File: src/rtl/mac_operand_sequencer.sv
// Operand sequencer for the MAC block: buffers two operand vectors, streams them
// pair-by-pair into the MAC, flushes its pipeline and captures the accumulated result.
module mac_operand_sequencer #(
    parameter int DATA_W       = 16,
    parameter int DEPTH        = 16,
    parameter int AW           = 4,
    parameter int DRAIN_CYCLES = 2
) (
    input  logic              clk,
    input  logic              rst,
    input  logic              wr_en,
    input  logic [AW-1:0]     wr_addr,
    input  logic [DATA_W-1:0] wr_a,
    input  logic [DATA_W-1:0] wr_b,
    input  logic              start,
    input  logic [AW:0]       len,
    input  logic              abort,
    output logic              mac_rst,
    output logic              mac_enable,
    output logic [DATA_W-1:0] mac_a,
    output logic [DATA_W-1:0] mac_b,
    input  logic [DATA_W-1:0] mac_acc,
    output logic              busy,
    output logic              done,
    output logic [DATA_W-1:0] result
);

    localparam int          DCW      = (DRAIN_CYCLES > 1) ? $clog2(DRAIN_CYCLES) : 1;
    localparam logic [AW:0] LEN_MAX  = (AW+1)'(DEPTH);
    localparam logic [AW:0] LEN_ONE  = (AW+1)'(1);
    localparam logic [DCW-1:0] DRAIN_LAST = DCW'(DRAIN_CYCLES - 1);

    // ST_ABORT is the forced one-cycle MAC reset that follows a cancelled run.
    typedef enum logic [2:0] {
        ST_IDLE, ST_CLEAR, ST_STREAM, ST_DRAIN, ST_CAPTURE, ST_ABORT
    } state_e;

    state_e              state_q, state_d;
    logic [AW:0]         len_q, len_d;
    logic [AW-1:0]       idx_q, idx_d;
    logic [DCW-1:0]      drain_q, drain_d;
    logic                done_q, done_d;
    logic [DATA_W-1:0]   result_q, result_d;
    logic                run_active;

    logic [DATA_W-1:0]   buf_a [DEPTH];
    logic [DATA_W-1:0]   buf_b [DEPTH];

    assign run_active = (state_q == ST_CLEAR) || (state_q == ST_STREAM) ||
                        (state_q == ST_DRAIN) || (state_q == ST_CAPTURE);

    // NOTE: the operand buffers carry no reset; their contents are don't-care until written.
    always_ff @(posedge clk) begin
        if (wr_en && (state_q == ST_IDLE)) begin
            buf_a[wr_addr] <= wr_a;
            buf_b[wr_addr] <= wr_b;
        end
    end

    // NOTE: sequential state uses non-blocking assignments so every register samples pre-edge values.
    always_ff @(posedge clk) begin
        if (rst) begin
            state_q  <= ST_IDLE;
            len_q    <= '0;
            idx_q    <= '0;
            drain_q  <= '0;
            done_q   <= 1'b0;
            result_q <= '0;
        end else begin
            state_q  <= state_d;
            len_q    <= len_d;
            idx_q    <= idx_d;
            drain_q  <= drain_d;
            done_q   <= done_d;
            result_q <= result_d;
        end
    end

    // NOTE: every combinational output gets a default first, so no path can infer a latch.
    always_comb begin
        state_d = state_q;
        unique case (state_q)
            ST_IDLE:    if (start) state_d = ST_CLEAR;
            ST_CLEAR:   state_d = (len_q == '0) ? ST_DRAIN : ST_STREAM;
            ST_STREAM:  if ({1'b0, idx_q} == (len_q - LEN_ONE)) state_d = ST_DRAIN;
            ST_DRAIN:   if (drain_q == DRAIN_LAST) state_d = ST_CAPTURE;
            ST_CAPTURE: state_d = ST_IDLE;
            ST_ABORT:   state_d = ST_IDLE;
            default:    state_d = ST_IDLE;
        endcase
        if (abort && run_active) state_d = ST_ABORT;
    end

    always_comb begin
        len_d = len_q;
        if ((state_q == ST_IDLE) && start) len_d = (len > LEN_MAX) ? LEN_MAX : len;
        idx_d    = (state_q == ST_STREAM) ? idx_q + 1'b1 : '0;
        drain_d  = (state_q == ST_DRAIN) ? drain_q + 1'b1 : '0;
        done_d   = (state_q == ST_CAPTURE) && !abort;
        result_d = done_d ? mac_acc : result_q;
    end

    always_comb begin
        busy       = run_active;
        mac_rst    = rst || (state_q == ST_CLEAR) || (state_q == ST_ABORT);
        mac_enable = (state_q == ST_STREAM) || (state_q == ST_DRAIN);
        mac_a      = '0;
        mac_b      = '0;
        if (state_q == ST_STREAM) begin
            mac_a = buf_a[idx_q];
            mac_b = buf_b[idx_q];
        end
    end

    assign done   = done_q;
    assign result = result_q;

endmodule
File: config.mk
export PLATFORM = asap7
export DESIGN_NAME = mac_operand_sequencer
export DESIGN_NICKNAME = d
export VERILOG_FILES = /design/src/rtl/mac_operand_sequencer.sv
export SDC_FILE = /design/constraint.sdc
export NUM_CORES = 1
export LEC_CHECK = 0
export ABC_CLOCK_PERIOD_IN_PS = 430
export BUFFER_PORTS_ARGS = -buffer_cell BUFx2_ASAP7_75t_R
export CORE_MARGIN = 1.5
export CORE_UTILIZATION = 38
export CORNER = WC
export CTS_BUF_LIST = BUFx8_ASAP7_75t_R
export CTS_CLUSTER_DIAMETER = 30
export DETAILED_ROUTE_END_ITERATION = 8
export PLACE_DENSITY_LB_ADDON = 0.25
export SLEW_MARGIN = 20
export SYNTH_ARGS = -nofsm -noshare
export SYNTH_HDL_FRONTEND = slang
export SYNTH_SLANG_ARGS = --single-unit
File: constraint.sdc
# times in ps, capacitances in fF
create_clock -name clk -period 430 [get_ports clk]
set_clock_uncertainty 20 [all_clocks]
set_input_delay 43 -clock clk [delete_from_list [all_inputs] [get_ports clk]]
set_output_delay 43 -clock clk [all_outputs]
set_load 10 [all_outputs]
==> results_dict.tcl, run 1 <==
set metrics [dict create \
    rsz0062_at_grt "true" \
    via_per_inst 7.607 \
    crit_start "idx_q[0]" \
    chipHeight_um 34.31 \
    wl_per_cell_um 2.832 \
    layout_commonest_cell "DFFHQNx1" \
    pwr_density_cell_nw_per_um2 13390 \
    worstSetupStartpointType "register" \
    syn-mean-instance-area_um2 0.1244 \
    cp_max_fo 14 \
    cpMaxStageDelayCell "DFFHQNx3" \
    drc 0 \
    grt_usage_pct 9.567 \
    cts_buffers 72 \
    final_net_count 3377 \
    insertion_delay_ps 130 \
    synth_area_um2 372.5 \
    netlist.area_leader.share_pct 42.43 \
    multi_input_area_um2 187.7 \
    coreArea_um2 970.8 \
    cts_tree "done" \
    antenna_cells_inserted 0 \
    finalCritPeriodShare_pct 151.2 \
    clock_tree.buffer_depth 3 \
    synth-compound-area-share_pct 22.24 \
    cts.sinks 542 \
    setup_viol 545 \
    setup_slack_ps -220.1 \
    ys_ff_latch 542 \
    dieArea_um2 1177 \
    ir_drop_mv 4.318 \
    drtIter0Drc 628 \
    final-hold-violation-count 0 \
    synth_area_leaders "DFFHQNx1, NOR2x1, AO21x1" \
    cp_cell_sequence "BUFx12f -> BUFx12f -> BUFx6f -> OA211x2 -> OR3x1 -> AND3x1 -> OA21x2 -> BUFx6f" \
    grt_first_pass_wirelength_um 14190 \
    synth_comb_area_leader "simple AND/OR/NAND/NOR gates" \
    top_layer "M5" \
    floorplan.initialDensity_pct 38.37 \
    status "complete, but fails checks" \
    r2r-start "state_q[0]" \
    synthSimpleGateAreaFrac_pct 24.46 \
    drv_cap 0 \
    power_mw 6.088 \
    htree_levels 3 \
    crit_family "buffers and inverters" \
    worstHoldStart "wr_a[6]" \
    tightest_slew_ps 143.1 \
    num_io_pins 114 \
    max_freq_mhz 1538 \
    postLayoutCellArea_um2 454.8 \
    dr.pass1.iters 4 \
    gp_congestion 0.5440 \
    hold_class "primary input to register" \
    drive_gt1_share_pct 37.03 \
    synth_fa_ha_area_share_pct 0 \
    crit_type "register to output pin" \
    dr_wl_m4_um 1081 \
    path_buf_inv 4 \
    crit_path_end_kind "output pin" \
    synth.distinct_cells 26 \
    vias 27790 \
    clkTransAtPathRegs_ps 22 \
    hpwl_um 5581 \
    yosysTopAreaCell "DFFHQNx1" \
    max_stage_delay_ps 115 \
    gr-total-overflow 0 \
    maxSlewHeadroom_pct 55.29 \
    area_growth_pct 22.10 \
    crit_arrival_ps 587 \
    tns_ps -26641 \
    fill_cells 4663 \
    m2_length_um 3933 \
    leakagePower_nw 6627 \
    fp.dieW_um 34.31 \
    finalWirelength_um 10350 \
    violations "negative setup slack" \
    placed_area_um2 381.3 \
    antenna_left 0 \
    fp-row-count 115 \
    synth_warnings 1 \
    grt_pass1_vias 23980 \
    netlist_instances 2994 \
    post-route-min-period_ps 650.1 \
    finalMaxSlewViolations 0 \
    layout_common_cells "DFFHQNx1, AO21x1, NOR2x1, INVx1, NAND2x1" \
    seq_area_um2 158.1 \
    required_ps 367 \
    root_buffer "BUFx8" \
    synthXorXnorAreaFrac_pct 0.4306 \
    grt_start_max_net_pins 43 \
    syn_nets 3056 \
    wl_m3_um 5081 \
    io_buffers 113 \
    ys_seq_area_share_pct 42.43 \
]
where the power goes:
group          internal (mW)  switching (mW)
Clock                  0.534           0.442
Sequential              2.29           0.523
Combinational           1.41           0.884
Total                   4.23            1.85
cell families after synthesis:
family	Yosys count
flops	542
simple gates	1038
compound gates	834
buf+inv	570
xor+xnor	10
per-stage QoR:
step	setup WS (ps)	utilization [%]	hold slack [ps]	std cells
after floorplan	-15.60	-	18.35	2994
after global placement	-107.2	39.28	49.76	3275
after detailed placement	-108.5	39.28	49.99	3275
after CTS	-218.5	44.92	0.05200	3597
after global routing	-236.5	46.85	1.580	3653
final	-220.1	46.85	10.92	3653
area by class of cell:
cell class / count / area share (%)
well taps: 288 / 1.846
inverters: 288 / 2.799
flip-flops and latches: 542 / 34.77
clock inverters: 40 / 0.4873
multi-input cells: 1884 / 41.27
clock buffers: 84 / 3.231
repair buffers: 527 / 15.59
Yosys cell counts:
cell	number
AO221x1	1
OR3x1	132
AO21x1	434
BUFx12f	12
AND2x2	15
NOR2x1	520
OA211x2	272
OR2x2	1
AND3x2	4
NAND2x1	277
BUFx2	195
BUFx4f	1
AND4x1	11
XOR2x2	5
BUFx6f	40
AO22x1	1
AO21x2	84
AND4x2	1
AO32x1	1
OA21x2	41
AND5x1	2
INVx1	288
AND3x1	75
BUFx3	34
XNOR2x2	5
DFFHQNx1	542
path summary, 6_finish.rpt:
| kind | end | slack [ps] | cells past startpoint |
|---|---|---|---|
| max | mac_b[8] | -220 | 8 |
| min | buf_a[5][6] | 11 | 4 |
| max reg2reg | buf_b[9][9] | -72 | 10 |
| min reg2reg | drain_q | 76 | 1 |
layer usage:
layer / vias to the layer above / GRT usage, %
M1: 10460 / -
M2: 15400 / 22.66
M3: 1735 / 19.67
M4: 199 / 2.260
M5: 0 / 1.813
M6: 0 / 0
M7: - / 0
state kept, by name (all words and copies together) (netlist names):
signal   cells
drain_q      1
buf_b      256
state_q      3
len_q        5
buf_a      256
done         1
result      16
idx_q        4
repair_timing:
action,in CTS,in global routing
pin swaps,18,10
hold endpoints to repair,542,1
setup endpoints to repair,231,558
resized for setup,456,256
hold buffers,138,1
setup buffers,24,28
gates cloned,36,33
worst min-delay path: cells and delay by family:
kind,cells,cell delay (ps)
compound gates,1,42
buf+inv,3,98
(Power assumes the default switching activity.)
==> run 2, diff against run 1 <==
==> constraint.sdc (replaced) <==
# times in ps, capacitances in fF
create_clock -name clk -period 430 [get_ports clk]
set_clock_uncertainty 20 [all_clocks]
set_input_delay 43 -clock clk [delete_from_list [all_inputs] [get_ports clk]]
set_output_delay 43 -clock clk [all_outputs]
set_load 2 [all_outputs]
==> run 2 against run 1 <==
Effect of this change: cell area down 8.8%; largest power group unchanged; sequential power down 2%; global-route usage down 0.85 points; highest routed layer unchanged; maximum frequency up 2.2%; sequential share of layout area up 3.4 points; the flow still finishes with violations (negative setup slack).
==> results_dict.tcl, run 2 (same netlist as run 1, synthesis figures left out) <==
set metrics [dict create \
    status "complete, but fails checks" \
    violations "negative setup slack" \
    grt_start_max_net_pins 50 \
    max_stage_delay_ps 129 \
    layout_commonest_cell "DFFHQNx1" \
    vias 26020 \
    finalWirelength_um 8969 \
    seqPwrFrac_pct 47.8 \
    gp_congestion 0.5627 \
    antenna_cells_inserted 0 \
    required_ps 367 \
    r2r-start "idx_q[0]" \
    worstSetupStartpointType "register" \
    setup_viol 43 \
    wl_per_cell_um 2.535 \
    min_delay_path_depth 4 \
    tightest_slew_ps 110.6 \
    insertion_delay_ps 129 \
    setup_slack_ps -206.1 \
    chipHeight_um 34.31 \
    finalCritPeriodShare_pct 147.9 \
    tns_ps -6408 \
    placed_cells 3258 \
    ir_drop_mv 3.249 \
    combPwrFrac_pct 34.9 \
    io_buffers 113 \
    finalMaxSlewViolations 0 \
    fin_util_pct 42.72 \
    power_mw 5.735 \
    dr.pass1.iters 4 \
    leakagePower_nw 5215 \
    max_freq_mhz 1572 \
    gr-total-overflow 0 \
    via_per_inst 7.354 \
    floorplan.initialDensity_pct 38.37 \
    power.internal_mw 4.091 \
    grt_first_pass_wirelength_um 13150 \
    maxSlewHeadroom_pct 65.43 \
    worstHoldStart "wr_b[6]" \
    cp_max_fo 22 \
    postLayoutCellArea_um2 414.8 \
    rsz0062_at_grt "true" \
    cts_buffers 71 \
    final-hold-violation-count 0 \
    layoutNonFillerInstCount 3538 \
    pwr-share-clk_pct 17.3 \
    reg2reg_to "state_q[0]" \
    switching_share_pct 28.57 \
    area_growth_pct 11.35 \
    cts_tree "done" \
    hold_path_end "buf_b[12][6]" \
    final_net_count 3259 \
    num_io_pins 114 \
    drc 0 \
    dieArea_um2 1177 \
    hold_class "primary input to register" \
    drv_cap 0 \
    p_sw_mw 1.639 \
    coreArea_um2 970.8 \
    root_buffer "BUFx8" \
    grt_pass1_vias 23270 \
    crit_arrival_ps 573 \
    hpwl_um 5554 \
    layout_common_cells "DFFHQNx1, NOR2x1, AO21x1, INVx1, BUFx2" \
    antenna_left 0 \
    fp.dieW_um 34.31 \
    fp-row-count 115 \
    placed_area_um2 379.6 \
    crit_type "register to output pin" \
    pwr_density_cell_nw_per_um2 13830 \
    fill_cells 4696 \
    post-route-min-period_ps 636.1 \
    clkTransAtPathRegs_ps 23 \
    clock_tree.buffer_depth 3 \
    cpMaxStageDelayCell "DFFHQNx3" \
    htree_levels 3 \
    ff2ff_path_depth 7 \
    cp_cell_sequence "BUFx12f -> BUFx6f -> OA211x2 -> OR3x1 -> AND3x1 -> OA21x2 -> BUFx2" \
    drive_gt1_share_pct 29.38 \
    cts.sinks 542 \
    crit_path_end_kind "output pin" \
    drtIter0Drc 662 \
    grt_usage_pct 8.714 \
    rrSetupSlack_ps -26 \
]
[run 2: critical path: cells and delay by family (launching register included)]
| kind | cells | cell delay, ps |
|---|---|---|
| compound gates | 2 | 100 |
| buf+inv | 3 | 130 |
| flops | 1 | 129 |
| simple gates | 2 | 74 |
[run 2: worst max-delay path by stage]
stage                         from        end  slack (ps)  cells after the start
after global placement    idx_q[0]  mac_a[13]         -69                      8
after floorplan           idx_q[2]  mac_a[15]        -0.7                      7
final                     idx_q[0]  mac_b[10]        -206                      7
after CTS                 idx_q[0]   mac_b[1]        -212                      8
after global routing      idx_q[0]   mac_b[6]        -230                      7
after detailed placement  idx_q[0]   mac_a[4]         -69                      8
[run 2: layout make-up]
cell class,instances,area (um2),share of cell area (%)
tap,288,8.398,2.025
multi-input combinational,1882,176.2,42.49
timing repair buffer,412,41.80,10.08
clock inverter,37,1.895,0.4570
clock buffer,89,15.57,3.754
sequential,542,158.1,38.13
inverter,288,12.73,3.069
[run 2: power groups by stage]
| stage | Clock (mW) | Combinational [mW] | Sequential (mW) |
|---|---|---|---|
| finish | 0.990 | 2.00 | 2.74 |
| global route | 1.04 | 2.11 | 2.78 |
| CTS | 1.00 | 1.99 | 2.75 |
| detailed placement | 0 | 1.92 | 2.78 |
| global placement | 0 | 1.91 | 2.78 |
| floorplan | 0 | 1.75 | 2.74 |
[run 2: stage by stage]
| stage | hold WS (ps) | worst slack (ps) |
|---|---|---|
| finish | 13.41 | -206.1 |
| global route | 5.039 | -230.0 |
| CTS | 3.305 | -211.9 |
| detailed placement | 49.21 | -69.26 |
| global placement | 48.62 | -69.04 |
| floorplan | 18.35 | -0.7137 |
[run 2: layer usage]
| metal | part of all wire [%] | GRT usage (%) | wire (um) | vias to the layer above |
|---|---|---|---|---|
| M1 | - | - | - | 10220 |
| M6 | 0 | 0 | 0 | 0 |
| M5 | 2.7 | 1.929 | 243 | 0 |
| M4 | 8.4 | 2.009 | 757 | 223 |
| M3 | 48 | 17.51 | 4281 | 1204 |
| M2 | 41 | 20.92 | 3686 | 14370 |
| M7 | 0 | 0 | 0 | - |
[run 2: repair_timing]
action,4_1_cts,5_1_grt
hold buffers,145,0
endpoints found under the setup margin,106,324
setup buffers,1,4
hold endpoints to repair,538,0
gates cloned,0,5
gates resized for setup,67,79
pin swaps,0,6
==> run 3, diff against run 2 <==
--- a/config.mk
+++ b/config.mk
@@ -13,6 +13,7 @@
 export CTS_BUF_LIST = BUFx8_ASAP7_75t_R
 export CTS_CLUSTER_DIAMETER = 30
 export DETAILED_ROUTE_END_ITERATION = 8
+export GPL_TIMING_DRIVEN = 0
 export PLACE_DENSITY_LB_ADDON = 0.25
 export SLEW_MARGIN = 20
 export SYNTH_ARGS = -nofsm -noshare
==> constraint.sdc (replaced) <==
# times in ps, capacitances in fF
create_clock -name clk -period 430 [get_ports clk]
set_clock_uncertainty 20 [all_clocks]
set_input_delay 0 -clock clk [delete_from_list [all_inputs] [get_ports clk]]
set_output_delay 0 -clock clk [all_outputs]
set_load 2 [all_outputs]
==> run 3 against run 2 <==
Effect of this change: the run still ends with negative setup slack unresolved; wire length grew 18%; total power rose by 3.6%; hold slack got worse by 6.6 ps; worst setup slack improved by 24 ps; flip-flop and latch count unchanged; combinational power is 9% higher; critical endpoint is now mac_a[0]; sequential share of layout area decreased by 3.9 points; largest cell class unchanged; utilization increased by 4.9 points; sequential power barely moved; clock power about the same.
==> results_dict.tcl, run 3 (same netlist as run 1, synthesis figures left out) <==
set metrics [dict create \
    fp-row-count 115 \
    p_sw_mw 1.723 \
    htree_levels 3 \
    finalMaxSlewViolations 0 \
    cp_max_fo 10 \
    seqPwrFrac_pct 46.3 \
    crit_arrival_ps 592 \
    final_net_count 3606 \
    setup_viol 562 \
    tns_ps -30146 \
    gp_congestion 0.5860 \
    crit_type "register to output pin" \
    insertion_delay_ps 129 \
    fin_util_pct 47.63 \
    crit_family "buffers and inverters" \
    fp.dieW_um 34.31 \
    dr.pass1.iters 4 \
    required_ps 410 \
    combPwrFrac_pct 36.7 \
    via_per_inst 7.300 \
    drive_gt1_share_pct 37.36 \
    num_io_pins 114 \
    cts.sinks 542 \
    grt_usage_pct 9.932 \
    grt_pass1_vias 24350 \
    pwr-share-clk_pct 17.0 \
    root_buffer "BUFx8" \
    cp_common_cell "BUFx6f" \
    drv_cap 0 \
    cts_buffers 71 \
    grt_start_max_net_pins 12 \
    gr-total-overflow 0 \
    hpwl_um 7147 \
    drtIter0Drc 495 \
    vias 28330 \
    chipHeight_um 34.31 \
    final-hold-violation-count 0 \
    status "complete, but fails checks" \
    wl_per_cell_um 2.723 \
    power.internal_mw 4.211 \
    drc 0 \
    layout_commonest_cell "DFFHQNx1" \
    finalCritPeriodShare_pct 142.3 \
    pwr_density_cell_nw_per_um2 12850 \
    cpMaxStageDelayCell "DFFHQNx2" \
    coreArea_um2 970.8 \
    max_freq_mhz 1635 \
    post-route-min-period_ps 611.7 \
    rsz0062_at_grt "true" \
    finalWirelength_um 10570 \
    fill_cells 5016 \
    antenna_left 0 \
    max_stage_delay_ps 83 \
    path_buf_inv 5 \
    floorplan.initialDensity_pct 38.37 \
    cp_cell_sequence "BUFx6f -> INVx3 -> BUFx3 -> BUFx6f -> OA211x2 -> OR3x1 -> AND3x1 -> OA21x2 -> BUFx6f" \
    hold_class "primary input to register" \
    violations "negative setup slack" \
    dieArea_um2 1177 \
    maxSlewHeadroom_pct 61.52 \
    crit_path_end_kind "output pin" \
    clock_tree.buffer_depth 3 \
    worstSetupStartpointType "register" \
    cts_tree "done" \
    io_buffers 113 \
    antenna_cells_inserted 0 \
    leakagePower_nw 6820 \
    ir_drop_mv 3.460 \
    area_growth_pct 24.13 \
    clkTransAtPathRegs_ps 23 \
    switching_share_pct 29.00 \
    fin_hold_ws_ps 6.770 \
    layout_common_cells "DFFHQNx1, NOR2x1, BUFx2, AO21x1, INVx1" \
    tightest_slew_ps 123.1 \
    setup_slack_ps -181.7 \
    grt_first_pass_wirelength_um 14520 \
]
run 3: repair_timing:
item                                   in CTS  in global routing
cloned                                     13                 31
resized for setup                         323                290
hold buffers                              256                  0
setup buffers                               6                 58
endpoints found under the hold margin     542                  0
setup endpoints to repair                 560                563
pin swaps                                  31                 22
run 3: cell type report:
class | count | area, um2 | share of cell area, %
clock buffers | 92 | 16.10 | 3.481
flip-flops and latches | 542 | 158.1 | 34.19
inverters | 288 | 12.64 | 2.734
multi-input cells | 1882 | 178.8 | 38.67
plain buffers | 282 | 42.28 | 9.145
well taps | 288 | 8.398 | 1.816
clock inverters | 29 | 1.516 | 0.3279
repair buffers | 477 | 44.59 | 9.643
run 3: final timing paths:
check,startpoint,to,slack [ps],cells after the start
setup reg to reg,state_q[0],buf_b[1][9],-72,9
setup / recovery,idx_q[2],mac_a[0],-182,9
hold / removal,wr_a[11],buf_a[6][11],7,6
hold reg to reg,drain_q,drain_q,74,1
run 3: power by group through the flow:
stage / registers [mW] / logic, mW / clock network [mW]
2_1_floorplan: 2.74 / 1.74 / 0
3_3_place_gp: 2.77 / 1.96 / 0
3_5_place_dp: 2.77 / 1.97 / 0
4_1_cts: 2.73 / 2.10 / 1.02
5_1_grt: 2.79 / 2.29 / 1.06
6_report: 2.75 / 2.18 / 1.01
run 3: layer usage:
layer	vias to the layer above	routed length (um)	share of wire, %	global-route usage [%]
M7	-	0	0	0
M6	0	0	0	0
M5	0	224	2.1	1.706
M4	203	936	8.9	2.199
M3	1495	5170	49	20.19
M2	15720	4234	40	24.10
M1	10910	-	-	-
run 3: worst min-delay path, stage by stage:
cell    delay, ps
BUFx2          23
BUFx2          26
BUFx2          26
BUFx2          28
BUFx2          38
AO21x1         35
run 3: through the flow:
step	cell area, um2	power, mW	setup slack, ps	cells
after global routing	462.4	6.131	-194.1	3880
after detailed placement	389.1	4.741	-133.6	3395
after floorplan	372.5	4.480	3.668	2994
after CTS	438.8	5.855	-175.9	3791
final	462.4	5.941	-181.7	3880
after global placement	389.1	4.732	-130.8	3395
